--- config.mk ---
export PLATFORM = asap7
export DESIGN_NAME = result_display_ctrl_flat
export DESIGN_NICKNAME = d
export VERILOG_FILES = /design/src/rtl/mips_display_pkg.sv /design/src/rtl/result_display_ctrl_if.sv /design/src/rtl/seg7_decoder.sv /design/src/rtl/result_display_ctrl.sv /design/src/flat_wrapper.sv
export SDC_FILE = /design/constraint.sdc
export NUM_CORES = 1
export LEC_CHECK = 0
export BUFFER_PORTS_ARGS = -buffer_cell BUFx2_ASAP7_75t_R
export CORE_UTILIZATION = 55
export CORNER = TC
export DETAILED_ROUTE_END_ITERATION = 12
export PLACE_DENSITY_LB_ADDON = 0.12
export SYNTH_ARGS = -nofsm -noshare
export SYNTH_HDL_FRONTEND = slang
export SYNTH_SLANG_ARGS = --single-unit
--- constraint.sdc ---
# times in ps, capacitances in fF
create_clock -name Clk -period 500 [get_ports Clk]
set_clock_uncertainty 15 [all_clocks]
set_input_delay 50 -clock Clk [delete_from_list [all_inputs] [get_ports Clk]]
set_output_delay 50 -clock Clk [all_outputs]
set_load 2 [all_outputs]
--- src/rtl/mips_display_pkg.sv ---
// Shared constants and types for the result display slice.
// Holds digit count, blank pattern, the active-low hex segment table
// ({g,f,e,d,c,b,a}) and the registered output bundle type.
package mips_display_pkg;

  localparam int unsigned NUM_DIGITS = 8;
  localparam int unsigned NIB_W      = 4;
  localparam int unsigned DIG_IDX_W  = 3;
  localparam int unsigned SEG_W      = 7;
  localparam int unsigned DISP_W     = NUM_DIGITS * NIB_W;

  localparam logic [SEG_W-1:0] SEG_BLANK = 7'h7F;

  // Active-low segment patterns for hex digits 0..F.
  localparam logic [SEG_W-1:0] HEX_SEG [16] = '{
    7'h40, 7'h79, 7'h24, 7'h30, 7'h19, 7'h12, 7'h02, 7'h78,
    7'h00, 7'h10, 7'h08, 7'h03, 7'h46, 7'h21, 7'h06, 7'h0E
  };

  typedef logic [DIG_IDX_W-1:0] digit_idx_t;

  // Registered display drive: anodes, cathodes, decimal point (all active-low).
  typedef struct packed {
    logic [NUM_DIGITS-1:0] an;
    logic [SEG_W-1:0]      seg;
    logic                  dp;
  } disp_out_t;

  localparam disp_out_t OUT_RESET = '{an: '1, seg: SEG_BLANK, dp: 1'b1};

endpackage

--- src/rtl/result_display_ctrl_if.sv ---
// Bus between the pipeline/board and the display controller.
//   v0, v1 : 32-bit result registers to display
//   Sel    : raw push-button choosing v0 or v1
//   An     : active-low digit anodes (bit 0 = rightmost digit)
//   Seg    : active-low cathodes {g,f,e,d,c,b,a}
//   Dp     : active-low decimal point
// master = source of register values and button, slave = display controller.
interface result_display_ctrl_if;
  import mips_display_pkg::*;

  logic [DISP_W-1:0]     v0;
  logic [DISP_W-1:0]     v1;
  logic                  Sel;
  logic [NUM_DIGITS-1:0] An;
  logic [SEG_W-1:0]      Seg;
  logic                  Dp;

  modport master (
    output v0, v1, Sel,
    input  An, Seg, Dp
  );

  modport slave (
    input  v0, v1, Sel,
    output An, Seg, Dp
  );

endinterface

--- src/rtl/seg7_decoder.sv ---
// Combinational hex-to-7-segment decoder, active-low outputs.
//   i_nibble : 4-bit hex value
//   o_seg_c  : segments {g,f,e,d,c,b,a}, 0 = lit
module seg7_decoder
  import mips_display_pkg::*;
(
  input  logic [NIB_W-1:0] i_nibble,
  output logic [SEG_W-1:0] o_seg_c
);

  assign o_seg_c = HEX_SEG[i_nibble];

endmodule

--- src/rtl/result_display_ctrl.sv ---
// Multiplexed 8-digit seven-segment display of $v0 / $v1.
// A debounced push-button toggles which register is shown; digits are
// scanned right to left, each held for REFRESH_DIV cycles. Dp on the
// rightmost digit marks that $v1 is displayed.
// Ports:
//   Clk : system clock, rising edge
//   Rst : synchronous active-low reset
//   bus : result_display_ctrl_if.slave (v0, v1, Sel in; An, Seg, Dp out)
// Optional build macro: LEADING_ZERO_BLANK_EN blanks leading zero digits
// (digit 0 is always shown).
module result_display_ctrl
  import mips_display_pkg::*;
#(
  parameter int unsigned REFRESH_DIV     = 100000,
  parameter int unsigned DEBOUNCE_CYCLES = 1000000
) (
  input  logic                 Clk,
  input  logic                 Rst,
  result_display_ctrl_if.slave bus
);

  localparam int unsigned DWELL_W = (REFRESH_DIV > 1) ? $clog2(REFRESH_DIV) : 1;
  localparam int unsigned DB_W    = (DEBOUNCE_CYCLES > 1) ? $clog2(DEBOUNCE_CYCLES) : 1;
  localparam logic [DWELL_W-1:0] DWELL_LAST = DWELL_W'(REFRESH_DIV - 1);
  localparam logic [DB_W-1:0]    DB_LAST    = DB_W'(DEBOUNCE_CYCLES - 1);

  logic              r_sel_meta;
  logic              r_sel_sync;
  logic              r_sel_stable;
  logic [DB_W-1:0]   r_db_cnt;
  logic              r_show_v1;
  logic [DISP_W-1:0] r_disp;
  logic [DWELL_W-1:0] r_dwell;
  digit_idx_t        r_digit;
  disp_out_t         r_out;

  logic [DB_W-1:0]    w_db_cnt_nxt;
  logic               w_stable_nxt;
  logic               w_show_v1_nxt;
  logic [DWELL_W-1:0] w_dwell_nxt;
  digit_idx_t         w_digit_nxt;
  logic [NIB_W-1:0]   w_nibble;
  logic [SEG_W-1:0]   w_seg_dec;
  logic               w_blank;
  disp_out_t          w_out_nxt;

  // Two-flop synchronizer for the asynchronous button.
  always_ff @(posedge Clk) begin
    if (!Rst) begin
      r_sel_meta <= 1'b0;
      r_sel_sync <= 1'b0;
    end else begin
      r_sel_meta <= bus.Sel;
      r_sel_sync <= r_sel_meta;
    end
  end

  // Debounce: accept a new level after it has differed for DEBOUNCE_CYCLES
  // consecutive cycles; only an accepted press (0->1) toggles the selection.
  always_comb begin
    w_db_cnt_nxt  = '0;
    w_stable_nxt  = r_sel_stable;
    w_show_v1_nxt = r_show_v1;
    if (r_sel_sync != r_sel_stable) begin
      if (r_db_cnt == DB_LAST) begin
        w_stable_nxt = r_sel_sync;
        if (r_sel_sync) begin
          w_show_v1_nxt = ~r_show_v1;
        end
      end else begin
        w_db_cnt_nxt = r_db_cnt + DB_W'(1);
      end
    end
  end

  always_ff @(posedge Clk) begin
    if (!Rst) begin
      r_db_cnt     <= '0;
      r_sel_stable <= 1'b0;
      r_show_v1    <= 1'b0;
    end else begin
      r_db_cnt     <= w_db_cnt_nxt;
      r_sel_stable <= w_stable_nxt;
      r_show_v1    <= w_show_v1_nxt;
    end
  end

  // Displayed value, re-sampled every cycle so live register changes show.
  always_ff @(posedge Clk) begin
    if (!Rst) begin
      r_disp <= '0;
    end else begin
      r_disp <= r_show_v1 ? bus.v1 : bus.v0;
    end
  end

  // Dwell counter and digit index; the 3-bit index wraps 7->0 naturally.
  always_comb begin
    w_dwell_nxt = r_dwell + DWELL_W'(1);
    w_digit_nxt = r_digit;
    if (r_dwell == DWELL_LAST) begin
      w_dwell_nxt = '0;
      w_digit_nxt = r_digit + DIG_IDX_W'(1);
    end
  end

  always_ff @(posedge Clk) begin
    if (!Rst) begin
      r_dwell <= '0;
      r_digit <= '0;
    end else begin
      r_dwell <= w_dwell_nxt;
      r_digit <= w_digit_nxt;
    end
  end

  assign w_nibble = r_disp[NIB_W*r_digit +: NIB_W];

  seg7_decoder u_seg7_decoder (
    .i_nibble (w_nibble),
    .o_seg_c  (w_seg_dec)
  );

`ifdef LEADING_ZERO_BLANK_EN
  // Blank digit i>0 when it and every more-significant nibble are zero.
  always_comb begin
    w_blank = (r_digit != '0);
    for (int unsigned i = 0; i < NUM_DIGITS; i++) begin
      if ((DIG_IDX_W'(i) >= r_digit) && (r_disp[NIB_W*i +: NIB_W] != '0)) begin
        w_blank = 1'b0;
      end
    end
  end
`else
  assign w_blank = 1'b0;
`endif

  // Next display drive for the current digit.
  always_comb begin
    w_out_nxt     = OUT_RESET;
    w_out_nxt.an  = ~(NUM_DIGITS'(1) << r_digit);
    w_out_nxt.seg = w_blank ? SEG_BLANK : w_seg_dec;
    w_out_nxt.dp  = ~((r_digit == '0) && r_show_v1);
  end

  always_ff @(posedge Clk) begin
    if (!Rst) begin
      r_out <= OUT_RESET;
    end else begin
      r_out <= w_out_nxt;
    end
  end

  assign bus.An  = r_out.an;
  assign bus.Seg = r_out.seg;
  assign bus.Dp  = r_out.dp;

endmodule
--- src/flat_wrapper.sv ---
// flat-port wrapper written by rule: the top's interface ports become plain ports
module result_display_ctrl_flat import mips_display_pkg::*;
#(
  parameter int unsigned REFRESH_DIV     = 100000,
  parameter int unsigned DEBOUNCE_CYCLES = 1000000
)
  (Clk, Rst, bus_v0, bus_v1, bus_Sel, bus_An, bus_Seg, bus_Dp);
  result_display_ctrl_if bus_i ();
  input  logic Clk;
  input  logic Rst;
  input wire logic [$bits(bus_i.v0)-1:0] bus_v0;
  input wire logic [$bits(bus_i.v1)-1:0] bus_v1;
  input wire logic [$bits(bus_i.Sel)-1:0] bus_Sel;
  output wire logic [$bits(bus_i.An)-1:0] bus_An;
  output wire logic [$bits(bus_i.Seg)-1:0] bus_Seg;
  output wire logic [$bits(bus_i.Dp)-1:0] bus_Dp;
  assign bus_i.v0 = bus_v0;
  assign bus_i.v1 = bus_v1;
  assign bus_i.Sel = bus_Sel;
  assign bus_An = bus_i.An;
  assign bus_Seg = bus_i.Seg;
  assign bus_Dp = bus_i.Dp;
  result_display_ctrl #(.REFRESH_DIV(REFRESH_DIV), .DEBOUNCE_CYCLES(DEBOUNCE_CYCLES)) u_core (.Clk(Clk), .Rst(Rst), .bus(bus_i));
endmodule
# [Yosys cells after proc, flatten, opt, wreduce, memory -nomap -nowiden]
# Memories as Yosys holds them, arrays and structs flattened. A register that Yosys moved wholly into a read port is not among the register bits.
# Cells that the tools add are included.
[word_totals] reg_bits=85 mem_bits_ro=112 in_bits=67 wordCells=33 memories=1
[mem_list] memory="(name not given)" depth=16 width=7 read_ports=1 rd_ports_with_merged_regs=1 write_ports=0 line_no="seg7_decoder.sv:11" text="assign o_seg_c = HEX_SEG[i_nibble];"
[op_classes] add_sub_neg=3 n_eq_ne=3 shifts=2 n_mux=1 n_bitwise=6 reduce_logical=7
[ops] operator="32-bit 2-to-1 mux" n=1
[ops] operator="32-bit by 6-bit indexed part select with 4-bit output" n=1
[ops] operator="20-bit by 1-bit adder with 20-bit output, second input constant" n=1
[ops] operator="20-bit == test, second input constant" n=1
[ops] operator="17-bit by 1-bit adder with 17-bit output, second input constant" n=1
[ops] operator="17-bit == test, second input constant" n=1
[ops] operator="8-bit NOT" n=1
[ops] operator="1-bit by 3-bit left shift with 8-bit output, first input constant" n=1
[ops] operator="4-bit NOT with 5-bit output" n=1
[ops] operator="1-bit NOT" n=4
[ops] operator="3-bit by 1-bit adder with 3-bit output, second input constant" n=1
[ops] operator="3-bit zero test" n=1
[ops] operator="3-bit AND reduction" n=1
[ops] operator="3-bit OR reduction" n=1
[ops] operator="2-bit AND reduction" n=1
[ops] operator="2-bit OR reduction" n=1
[ops] operator="1-bit logical AND" n=1
[ops] operator="1-bit zero test" n=1
[ops] operator="1-bit != test" n=1

# [Logic depth before layout (Yosys ltp)]
# Gate-level depths: netlist of run 1.
[logic_depth] word_depth=3 depth_mapped=10 ltp_nobuf=7

# [Hierarchy]
# From an unflattened synthesis of run 1, not the netlist that was laid out.
[hier_totals] cells_unflattened=493 hier_area_um2=63.583
[modules_own_cells] mod="result_display_ctrl" n_inst=1 cells_each=461 area_per_inst_um2=60.434 seq_area_each_um2=26.827
[modules_own_cells] mod="seg7_decoder" n_inst=1 cells_each=32 area_per_inst_um2=3.149 seq_area_each_um2=0.000

# [Worst setup path before layout of run 1]
# No wires, ideal clock.
[synth_path] kind="reg2reg" from="reg u_core.r_dwell[0]" to="reg u_core.r_dwell[15]" setup_time_ps=15.0 arrival_time_ps=379.1 path_slack_ps=90.9 stages_incl_launch_ff=9 n_path_buf=1 cell_sequence="DFFHQNx1 > OR5x1 > OR4x1 > OR3x1 > OR2x2 > BUFx3 > OR5x1 > XOR2x2 > AND2x4"
[synth_via] elab_chain_len=2 word_cells_on_any_way=3 classes_between="add/sub: 1; eq/ne: 1; reduce/logical: 1"
[synth_lines] item="start: declaration" line_no="result_display_ctrl.sv:33" text="logic [DWELL_W-1:0] r_dwell;"
[synth_lines] item="start signal: assignment" line_no="result_display_ctrl.sv:112" text="r_dwell <= w_dwell_nxt;"
[synth_lines] item="parallel branches: the longest is 2 deep, another holds 17-bit by 1-bit adder with 17-bit output"
# Several ways; the timed one is not identified.
# A chain may end at the register's enable or synchronous reset.

# [Worst setup path after layout of run 1]
[layout_path] from="reg u_core.r_db_cnt[0]" to="reg u_core.r_db_cnt[19]"
[layout_via] elab_chain_len=2 word_cells_on_any_way=3 classes_between="add/sub: 1; eq/ne: 1; reduce/logical: 1"
[layout_lines] item="start: declaration" line_no="result_display_ctrl.sv:30" text="logic [DB_W-1:0] r_db_cnt;"
[layout_lines] item="start signal: assignment" line_no="result_display_ctrl.sv:82" text="r_db_cnt <= w_db_cnt_nxt;"
[layout_lines] item="parallel branches: the longest is 2 deep, another holds 20-bit by 1-bit adder with 20-bit output"
# Several ways; the timed one is not identified.

==> impl_metrics.ini, run 1 <==
[timing]
worst_pin_slew_ps = 216
slew_headroom_pct = 32.5
post-route-period-util_pct = 85.7
rsz0062_at_grt = no
period_needed_ps = 428
drv_slew = 0
fmax_ghz = 2.33
final-setup-viol-count = 0
hold_viol_final = 0
tns_ps = 0

[drt]
viasPerCell = 6.06
dr.pass1.iters = 3
drc_errors = 0
avgRoutedWirePerCell_um = 1.48
dr.first_iter.drc_count = 96
finalWirelength_um = 964
routedLengthm2_um = 397
vias = 3942
wl_m3_um = 439
wl_m4_um = 79
drtAntennaViolNets = 0

[synth]
synthDistinctLibCells = 28
synthCells = 465
ys_seq_area_share_pct = 44.5
async_reset_ff_share_pct = 0
ys_warn_count = 1
postSynthAreaPerCell_um2 = 0.130
synth-simple-area-share_pct = 33.0
netlist_area_um2 = 60.3
ys_seq_elements = 92
synthXorXnorAreaFrac_pct = 3.46
synthAdderAreaFrac_pct = 0.218
synth_top_area_cell = DFFHQNx1
synth_ff_type = DFFHQNx1
synth_fp_nets = 532
synth_comb_area_leader = simple AND/OR/NAND/NOR gates
synth_area_leaders = DFFHQNx1 45%, AND2x2 14%, AO21x1 7.0%
synth-compound-area-share_pct = 13.2
synth_top_area_share_pct = 44.5

[grt]
grt_max_degree = 49
grt_usage_pct = 8.03
grt_pass1_vias = 4005
grt_pass1_wl_um = 1630
grt_overflow = 0

[floorplanning]
floorplan.initialDensity_pct = 56.4
fp.dieW_um = 12.5
core_area_um2 = 107
die_area_um2 = 155
ios = 83
num_rows = 38
die_h_um = 12.5

[setup_path]
slowest_stage = DFFHQNx1
startpoint_type = register
critPathTopFamily = simple AND/OR/NAND/NOR gates
rr_worst_depth = 7
cp_cell_sequence = OR5x1, OR5x1, OR4x1, OR3x1, OR3x1, XOR2x2, AND2x2
cp.arrival_ps = 469
reg2reg_from = u_core.r_db_cnt[0]
crit_fanout = 6
cp_num_buf_inv = 0
regToRegSetupSlack_ps = 72
critical_path_class = reg -> reg
end_kind = register
rr_endpoint = u_core.r_db_cnt[19]
cpPeakStageDelay_ps = 75
crit_required_ps = 541

[clocking]
clockBufferDepth = 2
clock_latency_ps = 68
clockRootBuffer = BUFx2
tritoncts = built
cts_max_level = 3
cts_resized = 0
clkSlewWorstSetupHoldPaths_ps = 45
cts_setup_buffers = 0
cts_buffers = 9
clock-sinks = 92

[pwr]
p_leak_nw = 61.6
p_comb_share_pct = 12.0
p_sw_share_pct = 24.3
clkPwrFrac_pct = 29.1
seqPwrFrac_pct = 58.9
p_per_area_nw_per_um2 = 5330
power.switching_mw = 0.0919
peakVddDrop_mv = 2.48
intPower_mw = 0.286

[final_layout]
nFillCells = 541
final_util_pct = 66.2
antenna-diode-count = 0
drive_gt1_share_pct = 45.2
area_growth_pct = 17.5
final_nets = 637

[place]
hpwl_um = 701
place_congestion = 0.554
portBuffers = 82

[outcome]
status = finished clean

[min_path]
hp-start = bus_v0[22]
worstHoldEndpoint = u_core.r_disp[22]
hold_class = in -> reg
holdPathStages = 4

[flow_run]
cap_viol_max_count = 0
cells in the mapped netlist, types with 5 or more instances:
master	number
AND2x2	95
AND3x1	38
AND4x1	5
AO21x1	48
AO221x1	7
BUFx2	24
DFFHQNx1	92
INVx1	35
NAND2x1	31
NOR2x1	6
OA211x2	6
OAI21x1	10
OR2x2	8
OR3x1	21
OR4x1	10
OR5x1	6
XNOR2x2	5
XOR2x2	8
state kept, by name, indices dropped and copies added (netlist names):
name / flops
u_core.bus.An: 8
u_core.r_db_cnt: 20
u_core.r_sel_stable: 1
u_core.r_show_v1: 1
u_core.r_sel_sync: 1
u_core.r_dwell: 17
u_core.r_disp: 32
u_core.bus.Seg: 7
u_core.r_sel_meta: 1
u_core.bus.Dp: 1
u_core.r_digit: 3
metrics by stage:
stage          cells  hold slack (ps)  setup WS, ps  total power [mW]  instance area, um2
2_1_floorplan    465             33.7          90.9             0.261                60.3
3_3_place_gp     601             38.7          84.0             0.273                66.9
3_5_place_dp     601             38.9          78.0             0.273                66.9
4_1_cts          651             8.13          72.1             0.380                70.8
5_1_grt          651             5.51          62.0             0.388                70.8
6_report         651             11.3          71.7             0.378                70.8
layout make-up:
type	instances	area, um2	share of cell area (%)
clock inverter	4	0.379	0.535
inverter	35	1.53	2.16
tap	76	2.22	3.13
timing repair buffer	119	8.72	12.3
sequential	92	26.8	37.9
multi-input combinational	313	30.1	42.5
clock buffer	12	1.05	1.48
tightest hold or removal path: cells and delay by family:
| family | cells | cell delay, ps |
|---|---|---|
| compound gates | 1 | 16 |
| buf+inv | 1 | 15 |
| simple gates | 2 | 35 |
per-layer routing:
metal	global-route usage, %	vias up	share of wire [%]
M6	0	0	0
M2	17.7	1981	41
M1	-	1761	-
M4	3.35	44	8.2
M7	0	-	0
M3	15.2	156	46
M5	3.33	0	4.9
how the worst max path moves through the flow:
stage	startpoint	end	slack, ps	depth (start not counted)
3_3_place_gp	u_core.r_db_cnt[0]	u_core.r_db_cnt[19]	84	7
3_5_place_dp	u_core.r_db_cnt[0]	u_core.r_db_cnt[19]	78	7
6_report	u_core.r_db_cnt[0]	u_core.r_db_cnt[19]	72	7
2_1_floorplan	u_core.r_dwell[0]	u_core.r_dwell[15]	91	8
5_1_grt	u_core.r_db_cnt[0]	u_core.r_db_cnt[19]	62	7
4_1_cts	u_core.r_db_cnt[0]	u_core.r_db_cnt[19]	72	7
repair_timing:
action | CTS | global route
hold buffers | 34 | 0
endpoints found under the setup margin | 0 | 0
endpoints found under the hold margin | 33 | 0
power by group through the flow:
stage / Clock [mW] / Combinational [mW] / Sequential (mW)
after global routing: 0.118 / 0.0477 / 0.223
after floorplan: 0 / 0.0294 / 0.232
final: 0.110 / 0.0452 / 0.223
after detailed placement: 0 / 0.0409 / 0.232
after global placement: 0 / 0.0405 / 0.232
after CTS: 0.112 / 0.0454 / 0.223
kinds of logic (layout without fill, tap and decap cells):
family                   after synthesis  after routing
flip-flops                            92             92
buffers and inverters                 60            170
AND/OR/NAND/NOR                      222            222
XOR/XNOR                              13             13
AO/OA/AOI/OAI                         77             77
adder cells (fa/ha/maj)                1              1
layout by cell type, fill, tap and decap left out, types with 6 or more instances in the layout:
cell type	count
NOR2x1	6
DFFHQNx1	92
AND3x1	38
OR2x2	8
OR4x1	10
OR3x1	21
NAND2x1	31
OA211x2	6
AND2x2	95
BUFx2	126
AO21x1	48
OAI21x1	10
XOR2x2	8
OR5x1	6
AO221x1	7
INVx1	35
Power figures use the tool's default switching activity.
==> run 2: changes to the inputs <==
CORE_UTILIZATION = 50   (was 55)
==> run 2 against run 1 <==
Effect of this change: die area is 8.4% higher; sequential power barely moved; wire length shrank 2.4%.
==> impl_metrics.ini, run 2 (same netlist as run 1, synthesis figures left out) <==
[final_layout]
regMostFlops = u_core.r_disp
nFillCells = 635
antenna-diode-count = 0
final_util_pct = 58.6
final_common_cell = AND2x2
area_growth_pct = 14.5
reg_top3 = u_core.r_disp (32), u_core.r_db_cnt (20), u_core.r_dwell (17)
drive_gt1_share_pct = 41.9
mostFrequentLayoutCells = 95 x AND2x2, 92 x DFFHQNx1, 85 x BUFx2, 48 x AO21x1, 38 x AND3x1
largest_reg_flops = 32
multi_input_area_um2 = 30.1
final_nets = 605
seqCellArea_um2 = 26.8

[pwr]
p_per_area_nw_per_um2 = 5760
peakVddDrop_mv = 3.28
p_leak_nw = 60.1

[grt]
grt_pass1_wl_um = 1590
grt_pass1_vias = 3792
grt_max_degree = 49
grt_overflow = 0
grt_usage_pct = 7.09

[min_path]
hold_class = in -> reg

[floorplanning]
core_area_um2 = 118
floorplan.initialDensity_pct = 51.2
fp.dieW_um = 13.0
ios = 83
die_h_um = 13.0
num_rows = 40
die_area_um2 = 168

[clocking]
clockBufferDepth = 2
clkSlewWorstSetupHoldPaths_ps = 25
clock-sinks = 92
cts_max_level = 3
tritoncts = built
cts_buffers = 9
clockRootBuffer = BUFx4
clock_latency_ps = 65

[setup_path]
cp.arrival_ps = 455
critical_path_class = reg -> reg
crit_required_ps = 537
startpoint_type = register
end_kind = register
crit_fanout = 20

[timing]
post-route-period-util_pct = 83.6
final-setup-viol-count = 0
period_needed_ps = 418
fmax_ghz = 2.39
slew_headroom_pct = 33.0
hold_viol_final = 0
drv_slew = 0
hold_ws_ps = 5.49
rsz0062_at_grt = no
tns_ps = 0
worst_pin_slew_ps = 214

[drt]
avgRoutedWirePerCell_um = 1.51
finalWirelength_um = 941
vias = 3809
dr.pass1.iters = 3
viasPerCell = 6.12
drtAntennaViolNets = 0
drc_errors = 0
dr.first_iter.drc_count = 99

[place]
place_congestion = 0.536
portBuffers = 82
hpwl_um = 725

[outcome]
status = finished clean

[flow_run]
cap_viol_max_count = 0
[run 2: repair_timing]
action / CTS / global route
gates resized for setup: 0 / 0
hold endpoints to repair: 1 / 1
setup buffers: 0 / 0
hold buffers: 1 / 1
setup endpoints to repair: 0 / 0
[run 2: metrics by stage]
| stage | power [mW] | area, um2 | instances | worst slack (ps) |
|---|---|---|---|---|
| final | 0.397 | 69.0 | 622 | 82.0 |
| after global routing | 0.408 | 69.0 | 622 | 62.2 |
| after CTS | 0.400 | 68.9 | 621 | 81.8 |
| after detailed placement | 0.273 | 67.0 | 605 | 79.5 |
| after global placement | 0.273 | 67.0 | 605 | 83.6 |
| after floorplan | 0.261 | 60.3 | 465 | 90.9 |
[run 2: area by class of cell]
cell class | instances | area share, %
clock inverters | 2 | 0.254
repair buffers | 87 | 9.26
flip-flops and latches | 92 | 38.9
well taps | 80 | 3.38
clock buffers | 13 | 2.41
multi-input cells | 313 | 43.6
inverters | 35 | 2.22
[run 2: layer usage]
metal / up-vias / track usage [%] / wire length [um] / share of wire (%)
M1: 1696 / - / - / -
M6: 0 / 0 / 0 / 0
M3: 149 / 12.6 / 410 / 44
M7: - / 0 / 0 / 0
M4: 41 / 3.78 / 91 / 9.7
M2: 1923 / 16.2 / 406 / 43
M5: 0 / 2.52 / 33 / 3.5
[run 2: worst max-delay path: stages (launching register included)]
cell and delay, ps:
DFFHQNx1 113, INVx1 70, AO21x1 36, AO32x1 29, AO221x1 59, XNOR2x2 39, AO21x1 18, AO221x1 25
[run 2: worst paths after layout]
kind | endpoint | slack, ps | cells after the start | startpoint
worst max-delay path | u_core.bus.Seg[0] | 82 | 7 | u_core.r_digit[1]
worst min register to register | u_core.r_sel_sync | 36 | 1 | u_core.r_sel_meta
worst min-delay path | u_core.r_disp[19] | 5 | 3 | bus_v1[19]
worst max register to register | u_core.bus.Seg[0] | 82 | 7 | u_core.r_digit[1]
[run 2: where the power goes]
part,switching (mW),internal [mW]
Combinational,0.0149,0.0258
Sequential,0.00262,0.221
Clock,0.0693,0.0636
Total,0.0868,0.310
